File: src/rtl/pipeline_hazard_ctrl.sv
// Stall/flush controller for the 5-stage pipeline: shadow destination scoreboard, RAW stalls,
// redirect flushes and memory freeze. Define FORWARDING_EN when EX/MEM/WB forwarding exists.
module pipeline_hazard_ctrl #(
  parameter int unsigned CNT_W    = 16,
  parameter logic [1:0]  LOAD_SEL = 2'b01
) (
  input  logic             clk,
  input  logic             rst,
  input  logic             valid_ID,
  input  logic             Rs1_used,
  input  logic             Rs2_used,
  input  logic [4:0]       Rs1_addr_ID,
  input  logic [4:0]       Rs2_addr_ID,
  input  logic [4:0]       Rd_addr_ID,
  input  logic             RegWrite_ID,
  input  logic [1:0]       MemtoReg_ID,
  input  logic             redirect_EX,
  input  logic             mem_ready,
  output logic             PC_en,
  output logic             IF_ID_en,
  output logic             IF_ID_flush,
  output logic             ID_EX_en,
  output logic             ID_EX_flush,
  output logic             EX_MEM_en,
  output logic             MEM_WB_en,
  output logic [CNT_W-1:0] stall_cnt,
  output logic [CNT_W-1:0] flush_cnt,
  output logic [1:0]       state_dbg_o,
  output logic [19:0]      sb_dbg_o
);

  // Handshakes: valid_ID=1 means ID holds a real instruction, otherwise a bubble that never
  // hazards; mem_ready=1 means the data access completes this cycle, else the whole pipe holds.

  typedef enum logic [1:0] {
    RUN    = 2'd0,
    DSTALL = 2'd1,
    FREEZE = 2'd2
  } state_t;

  localparam logic [CNT_W-1:0] CNT_ONE = CNT_W'(1);
  localparam logic [CNT_W-1:0] CNT_MAX = '1;

  state_t           state_q, state_d;
  logic [4:0]       ex_rd_q, mem_rd_q, wb_rd_q;
  logic             ex_wr_q, mem_wr_q, wb_wr_q;
  logic             ex_ld_q, mem_ld_q;
  logic [CNT_W-1:0] stall_cnt_q, flush_cnt_q;

  logic advance, bubble, stall_inc, flush_inc;
  logic hit_ex, hit_mem, hit_wb, stall_cond;
  logic id_wr, id_ld;

  function automatic logic src_hit(input logic wr, input logic [4:0] rd, input logic v,
                                   input logic r1u, input logic [4:0] r1,
                                   input logic r2u, input logic [4:0] r2);
    return v & wr & (rd != 5'd0) & ((r1u & (r1 == rd)) | (r2u & (r2 == rd)));
  endfunction

  always_comb begin
    hit_ex  = src_hit(ex_wr_q,  ex_rd_q,  valid_ID, Rs1_used, Rs1_addr_ID, Rs2_used, Rs2_addr_ID);
    hit_mem = src_hit(mem_wr_q, mem_rd_q, valid_ID, Rs1_used, Rs1_addr_ID, Rs2_used, Rs2_addr_ID);
    hit_wb  = src_hit(wb_wr_q,  wb_rd_q,  valid_ID, Rs1_used, Rs1_addr_ID, Rs2_used, Rs2_addr_ID);
`ifdef FORWARDING_EN
    stall_cond = hit_ex & ex_ld_q;
`else
    // No write-to-read bypass in the register file, so WB is still a hazard source.
    stall_cond = hit_ex | hit_mem | hit_wb;
`endif
  end

  always_comb begin
    state_d     = state_q;
    PC_en       = 1'b0;
    IF_ID_en    = 1'b0;
    IF_ID_flush = 1'b0;
    ID_EX_en    = 1'b0;
    ID_EX_flush = 1'b0;
    EX_MEM_en   = 1'b0;
    MEM_WB_en   = 1'b0;
    advance     = 1'b0;
    bubble      = 1'b0;
    stall_inc   = 1'b0;
    flush_inc   = 1'b0;
    if (!rst) begin
      state_d = RUN;
    end else if (!mem_ready) begin
      state_d = FREEZE;
    end else if (redirect_EX) begin
      PC_en       = 1'b1;
      IF_ID_en    = 1'b1;
      IF_ID_flush = 1'b1;
      ID_EX_en    = 1'b1;
      ID_EX_flush = 1'b1;
      EX_MEM_en   = 1'b1;
      MEM_WB_en   = 1'b1;
      advance     = 1'b1;
      bubble      = 1'b1;
      flush_inc   = 1'b1;
      state_d     = RUN;
    end else if (stall_cond) begin
      ID_EX_en    = 1'b1;
      ID_EX_flush = 1'b1;
      EX_MEM_en   = 1'b1;
      MEM_WB_en   = 1'b1;
      advance     = 1'b1;
      bubble      = 1'b1;
      stall_inc   = 1'b1;
      state_d     = DSTALL;
    end else begin
      PC_en     = 1'b1;
      IF_ID_en  = 1'b1;
      ID_EX_en  = 1'b1;
      EX_MEM_en = 1'b1;
      MEM_WB_en = 1'b1;
      advance   = 1'b1;
      state_d   = RUN;
    end
  end

  assign id_wr = RegWrite_ID & valid_ID & ~bubble;
  assign id_ld = (MemtoReg_ID == LOAD_SEL) & ~bubble;

  always_ff @(posedge clk) begin
    if (!rst) begin
      state_q     <= RUN;
      ex_rd_q     <= 5'd0;
      ex_wr_q     <= 1'b0;
      ex_ld_q     <= 1'b0;
      mem_rd_q    <= 5'd0;
      mem_wr_q    <= 1'b0;
      mem_ld_q    <= 1'b0;
      wb_rd_q     <= 5'd0;
      wb_wr_q     <= 1'b0;
      stall_cnt_q <= '0;
      flush_cnt_q <= '0;
    end else begin
      state_q <= state_d;
      if (advance) begin
        wb_rd_q  <= mem_rd_q;
        wb_wr_q  <= mem_wr_q;
        mem_rd_q <= ex_rd_q;
        mem_wr_q <= ex_wr_q;
        mem_ld_q <= ex_ld_q;
        ex_rd_q  <= Rd_addr_ID;
        ex_wr_q  <= id_wr;
        ex_ld_q  <= id_ld;
      end
      if (stall_inc && stall_cnt_q != CNT_MAX) stall_cnt_q <= stall_cnt_q + CNT_ONE;
      if (flush_inc && flush_cnt_q != CNT_MAX) flush_cnt_q <= flush_cnt_q + CNT_ONE;
    end
  end

  assign stall_cnt   = stall_cnt_q;
  assign flush_cnt   = flush_cnt_q;
  assign state_dbg_o = state_q;
  assign sb_dbg_o    = {ex_rd_q, ex_wr_q, ex_ld_q, mem_rd_q, mem_wr_q, mem_ld_q, wb_rd_q, wb_wr_q};

endmodule

File: config.mk
export PLATFORM = ihp-sg13g2
export DESIGN_NAME = pipeline_hazard_ctrl
export DESIGN_NICKNAME = d
export VERILOG_FILES = /design/src/rtl/pipeline_hazard_ctrl.sv
export SDC_FILE = /design/constraint.sdc
export NUM_CORES = 1
export LEC_CHECK = 0
export ABC_AREA = 1
export BUFFER_PORTS_ARGS = -buffer_cell sg13g2_buf_4
export CAP_MARGIN = 20
export CORE_UTILIZATION = 49
export DETAILED_ROUTE_END_ITERATION = 10
export GPL_TIMING_DRIVEN = 0
export PLACE_DENSITY = 0.89
export SYNTH_ARGS = -nofsm -noshare
export SYNTH_HDL_FRONTEND = slang
export SYNTH_SLANG_ARGS = --single-unit
File: constraint.sdc
create_clock -name clk -period 1.4 [get_ports clk]
set_input_delay 0.28 -clock clk [delete_from_list [all_inputs] [get_ports clk]]
set_output_delay 0.28 -clock clk [all_outputs]
set_load 0.01 [all_outputs]
==> results.toml, run 1 <==
[timing]
fmax_mhz = 572
fin_crit_sh_pct = 125
drv_fanout = 0
setup_ws_ns = -0.349
clock_skew_ns = 0.0121
worstMarginPinSlew_ns = 0.291
min_period_ns = 1.75
max-slew-margin-rel_pct = 88.4
setup_violations = 35
grt_setup_unrepaired = "true"
finalHoldViolCount = 0
final_max_slew_viol_count = 0

[worst_setup_path]
cp_max_fo = 8
critPathKind = "flop to flop"
critical_path.cell_chain = "nand2_2 > nor2_2 > nand4_1 > inv_1 > nand3_1 > nor2_2 > nand3_1 > nor2b_2 > nand4_1 > buf_2 > buf_8 > buf_16 > buf_1 > a21oi_2 > nor2_2"
r2r_slack_ns = -0.35
worstSetupStartpoint = "flush_cnt[0]$_SDFFE_PN0P_"
crit_required_ns = 1.54
r2r_cells = 15
start_kind = "flop"
slowest_delay_ns = 0.22
r2r-end = "flush_cnt[3]$_SDFFE_PN0P_"
arrival_ns = 1.89
cp_slowest_cell = "dfrbpq_2"
r2r_start = "flush_cnt[0]$_SDFFE_PN0P_"
cp-end-kind = "flop"
crit_path_frequent_cell = "nor2_2"

[clock_tree]
numClockSinks = 54
clk_pin_slew_worst_paths_ns = 0.06
htreeDepth = 3
clk_latency_ns = 0.25
numCtsBuffers = 9
cts-root-buf = "buf_4"
clockBufferDepth = 2
cts_tree = "built"

[route]
route.detailed.drc = 0
vias = 3903
via_per_inst = 5.85
drt_iter0_markers = 415
dr.pass1.iters = 4
antenna_left = 0
wirelength_um = 18000
wl_per_cell_um = 26.9

[die]
die_x_um = 143
io_pins = 86
start_util_pct = 50.1
nWellTaps = 0
num_rows = 28
coreArea_um2 = 11400
die_h_um = 143
dieArea_um2 = 20400

[grt]
track_usage_pct = 11.6
grt_max_degree = 9
grt-ovfl-total = 0
antenna_found_initial = 0
grt_pass1_wl_um = 26100
grt_pass1_vias = 3662

[final_layout]
syn2layout_area_growth_pct = 57.2
fin_nets = 687
post-route-util_pct = 78.7
n_fill_cell = 409
antenna_cells_inserted = 0
stdcell_count = 667
layout-drive-gt1-share_pct = 36.1

[synthesis]
synthFlopType = "dfrbpq_1"
netlist_area_um2 = 5700
synthCells = 414
post-synth-top-count-cell = "nand2_1"
synth.distinct_cells = 27
synth.largest_area_cell = "dfrbpq_1"
avgSynthCellArea_um2 = 13.8
synth.top_cell.area_share_pct = 46.4
ys_ff_latch = 54
seq_area_frac_synth_pct = 46.4
synth_common_cells = "nand2_1 (84), dfrbpq_1 (54), inv_1 (54)"
ys_top_cells_by_area = "dfrbpq_1 (46%), nand2_1 (11%), nor2_1 (5.5%)"
ys.warnings.count = 1

[power_and_ir_drop]
p_per_area_nw_per_um2 = 343
irDropWorstVdd_mv = 4.65
power.static_leakage_nw = 237
fin_total_pwr_mw = 3.07

[run_status]
failed_checks = "setup timing"
outcome = "complete, but fails checks"

[hold_path]
min_from = "Rd_addr_ID[3]"
worstHoldPathCells = 3
hp-class = "input port to flop"
min_to = "ex_rd_q[3]$_SDFFE_PN0P_"

[placement]
hpwl_um = 10900
place_congestion = 0.509
dp.cells = 562
port-buffer-count = 84

[job]
maxCapViolations = 0
==> placed cells by master, fill, tap and decap left out, types with 14 or more instances in the layout <==
| master | n |
|---|---|
| inv_1 | 44 |
| tiehi | 54 |
| nand2_1 | 51 |
| a21oi_2 | 19 |
| buf_1 | 96 |
| buf_4 | 96 |
| nor2_1 | 28 |
| buf_8 | 14 |
| nor2_2 | 17 |
| dfrbpq_1 | 37 |
| dfrbpq_2 | 17 |
| xor2_1 | 15 |
| nand2_2 | 36 |
| nand3_1 | 26 |
| o21ai_1 | 25 |
==> flip-flops by register name, indices dropped and copies added (netlist names) <==
signal	flops
mem_rd_q	5
mem_ld_q	1
wb_rd_q	5
state_dbg_o	2
mem_wr_q	1
ex_ld_q	1
ex_wr_q	1
wb_wr_q	1
ex_rd_q	5
flush_cnt	16
stall_cnt	16
==> critical path: cells and delay by family, from the launching register on <==
kind | cells | cell delay [ns]
and+or+nand+nor | 9 | 0.88
AOI/OAI and AO/OA | 1 | 0.09
DFF | 1 | 0.22
buffers and inverters | 5 | 0.47
==> worst max path at each step <==
stage | endpoint | slack (ns) | cells after the start
after floorplan | stall_cnt[9]$_SDFFE_PN0P_ | -0.08 | 12
after global placement | ID_EX_flush | -0.31 | 7
after detailed placement | stall_cnt[9]$_SDFFE_PN0P_ | -0.57 | 13
after CTS | stall_cnt[9]$_SDFFE_PN0P_ | -0.27 | 13
after global routing | flush_cnt[3]$_SDFFE_PN0P_ | -0.45 | 15
final | flush_cnt[3]$_SDFFE_PN0P_ | -0.35 | 15
==> layout make-up <==
cell class              count  area [um^2]  share of cell area, %
plain buffers              19          207                   2.31
clock buffers              14          167                   1.86
clock inverters             2         10.9                  0.122
inverters                  54          334                   3.73
multi-input cells         285         2940                   32.9
flip-flops and latches     54         2680                   29.9
tie cells                  54          392                   4.38
repair buffers            185         2230                   24.9
==> kinds of logic (layout without fill, tap and decap cells) <==
family / Yosys count / after routing / synth area share (%)
other: 1 / 54 / 0.127
xor gates and xnor gates: 25 / 25 / 6.37
buffers and inverters: 74 / 274 / 8.41
AOI/OAI and AO/OA: 58 / 58 / 9.30
DFF: 54 / 54 / 46.4
and+or+nand+nor: 202 / 202 / 29.4
==> metal layers <==
layer   track usage [%]  wire length, um  vias up
Metal2             32.6             9560     1786
Metal1                -                -     1815
Metal5                0               43        -
Metal3             14.1             6320      298
Metal4             2.12             2050        4
==> where the power goes <==
group | switching, mW | internal [mW] | total (mW)
clock network | 0.374 | 0.282 | 0.656
logic | 0.157 | 0.128 | 0.285
registers | 0.0201 | 2.11 | 2.13
total | 0.551 | 2.52 | 3.07
==> through the flow <==
stage               area, um^2  hold WS, ns  setup slack [ns]  setup TNS, ns
global placement          7350        0.282            -0.309          -7.82
finish                    8960        0.194            -0.349          -8.98
CTS                       8590        0.188            -0.270          -5.33
floorplan                 6130        0.266           -0.0842          -1.05
global route              8960        0.175            -0.449         -12.61
detailed placement        7430        0.289            -0.568         -16.57
==> what timing repair did <==
item | in CTS | in global routing
gates resized for setup | 79 | 70
pin swaps | 25 | 45
setup buffers | 86 | 32
hold buffers | 0 | 0
endpoints found under the setup margin | 41 | 39
No activity file was read; power rests on OpenSTA's default activity.
==> run 2, diff against run 1 <==
BUFFER_PORTS_ARGS = -buffer_cell sg13g2_buf_2   (was -buffer_cell sg13g2_buf_4)
==> results.toml, run 2 (same netlist as run 1, synthesis figures left out) <==
[timing]
finalHoldViolCount = 0
clock_skew_ns = 0.0119
worstMarginPinSlew_ns = 0.264
final_max_slew_viol_count = 0
fin_crit_sh_pct = 119
grt_setup_unrepaired = "true"
drv_fanout = 0
timing.hold.ws_ns = 0.198
min_period_ns = 1.66
max-slew-margin-rel_pct = 89.5
fmax_mhz = 602
setup_violations = 35
setup_ws_ns = -0.261

[worst_setup_path]
crit_family = "simple AND/OR/NAND/NOR gates"
critPathKind = "flop to flop"
critical_path.cell_chain = "nand2_2 > nor3_2 > nand4_1 > nor3_2 > nand4_1 > nor3_2 > nand3_1 > buf_4 > buf_8 > buf_16 > buf_1 > a21oi_2 > nor2_1"
cp-end-kind = "flop"
arrival_ns = 1.79
worstSetupStartpoint = "stall_cnt[1]$_SDFFE_PN0P_"
r2r-end = "stall_cnt[5]$_SDFFE_PN0P_"
r2r_cells = 13
slowest_delay_ns = 0.21
r2r_start = "stall_cnt[1]$_SDFFE_PN0P_"
r2r_slack_ns = -0.26
start_kind = "flop"
crit_path_frequent_cell = "nor3_2"
cp_max_fo = 8
cp_num_buf_inv = 4
cp_slowest_cell = "dfrbpq_2"
crit_required_ns = 1.53

[route]
antenna_left = 0
wl_metal3_um = 5810
dr.pass1.iters = 5
wirelength_um = 15400
routed.top_layer = "Metal5"
metal2Wirelength_um = 8310
drt_iter0_markers = 350
route.detailed.drc = 0
via_per_inst = 5.79
vias = 3743
metal4RoutedLength_um = 1280
wl_per_cell_um = 23.8

[power_and_ir_drop]
p_per_area_nw_per_um2 = 369
irDropWorstVdd_mv = 4.07
power.static_leakage_nw = 252

[clock_tree]
cts_hold_buf = 0
numCtsBuffers = 9
numClockSinks = 54
clk_pin_slew_worst_paths_ns = 0.06
clk_latency_ns = 0.24
htreeDepth = 3
cts_tree = "built"
clockBufferDepth = 2
cts-root-buf = "buf_4"

[die]
die_h_um = 143
nWellTaps = 0
start_util_pct = 50.1
io_pins = 86
num_rows = 28
coreArea_um2 = 11400
die_x_um = 143
dieArea_um2 = 20400

[grt]
track_usage_pct = 9.72
grt_pass1_vias = 3435
grt_pass1_wl_um = 22300
grt_max_degree = 9
grt-ovfl-total = 0
antenna_found_initial = 0

[final_layout]
final_cell_mix = "buf_2 (88), buf_1 (84), nand2_1 (61)"
antenna_cells_inserted = 0
fin_nets = 667
stdcell_count = 647
layout-drive-gt1-share_pct = 35.2
layout_commonest_cell = "buf_2"
syn2layout_area_growth_pct = 44.8

[hold_path]
min_to = "ex_rd_q[3]$_SDFFE_PN0P_"
hp-class = "input port to flop"
min_from = "Rd_addr_ID[3]"
worstHoldPathCells = 3

[placement]
port-buffer-count = 84
hpwl_um = 10400
place_congestion = 0.496
dp.cells = 562

[job]
maxCapViolations = 0

[run_status]
outcome = "complete, but fails checks"
failed_checks = "setup timing"
[run 2: cell types whose count changed in the layout (fill, tap and decap cells not counted), moves of 3 or more]
cell      change
buf_1        -12
buf_2        +78
buf_4        -82
buf_8         -4
dfrbpq_1      -3
dfrbpq_2      +3
inv_2         +5
inv_4         -3
nand2_1      +10
nand2_2      -10
[run 2: what timing repair did]
item                       4_1_cts  5_1_grt
pin swaps                       21       30
setup buffers                   50       25
gates cloned                     0        0
setup endpoints to repair       41       38
gates resized for setup         74       53
[run 2: worst min-delay path: cells and delay by family]
kind                   cells  cell delay (ns)
AOI/OAI and AO/OA          1             0.04
and+or+nand+nor            1             0.04
buffers and inverters      1             0.06
[run 2: where the power goes]
part	switching, mW	internal (mW)	total [mW]
combinational	0.156	0.107	0.263
sequential	0.0166	2.11	2.13
clock	0.373	0.283	0.656
total	0.546	2.50	3.05
[run 2: per-layer routing]
| layer | track usage (%) | vias to the layer above |
|---|---|---|
| Metal4 | 0.365 | 3 |
| Metal3 | 13.2 | 234 |
| Metal1 | - | 1780 |
| Metal2 | 26.9 | 1726 |
| Metal5 | 0 | - |
[run 2: how the worst max path moves through the flow]
stage	endpoint	cells past startpoint
6_report	stall_cnt[5]$_SDFFE_PN0P_	13
5_1_grt	stall_cnt[9]$_SDFFE_PN0P_	13
4_1_cts	stall_cnt[9]$_SDFFE_PN0P_	13
3_5_place_dp	stall_cnt[9]$_SDFFE_PN0P_	13
3_3_place_gp	ID_EX_flush	7
2_1_floorplan	stall_cnt[9]$_SDFFE_PN0P_	12
[run 2: final cells by class]
class,instances,area [um^2]
sequential,54,2680
clock inverter,2,10.9
clock buffer,14,167
buffer,20,203
timing repair buffer,164,1570
inverter,54,327
tie,54,392
fill,509,3130
multi-input combinational,285,2900
[run 2: stage by stage]
stage | setup TNS, ns | setup WS (ns) | instance area (um^2) | power, mW | util (%)
CTS | -4.88 | -0.252 | 7830 | 3.02 | 68.8
global placement | -7.74 | -0.291 | 6900 | 2.35 | 60.6
floorplan | -1.05 | -0.0842 | 6130 | 2.27 | -
detailed placement | -15.22 | -0.504 | 6980 | 2.36 | 61.3
finish | -6.79 | -0.261 | 8250 | 3.05 | 72.5
global route | -10.74 | -0.376 | 8250 | 3.14 | 72.5
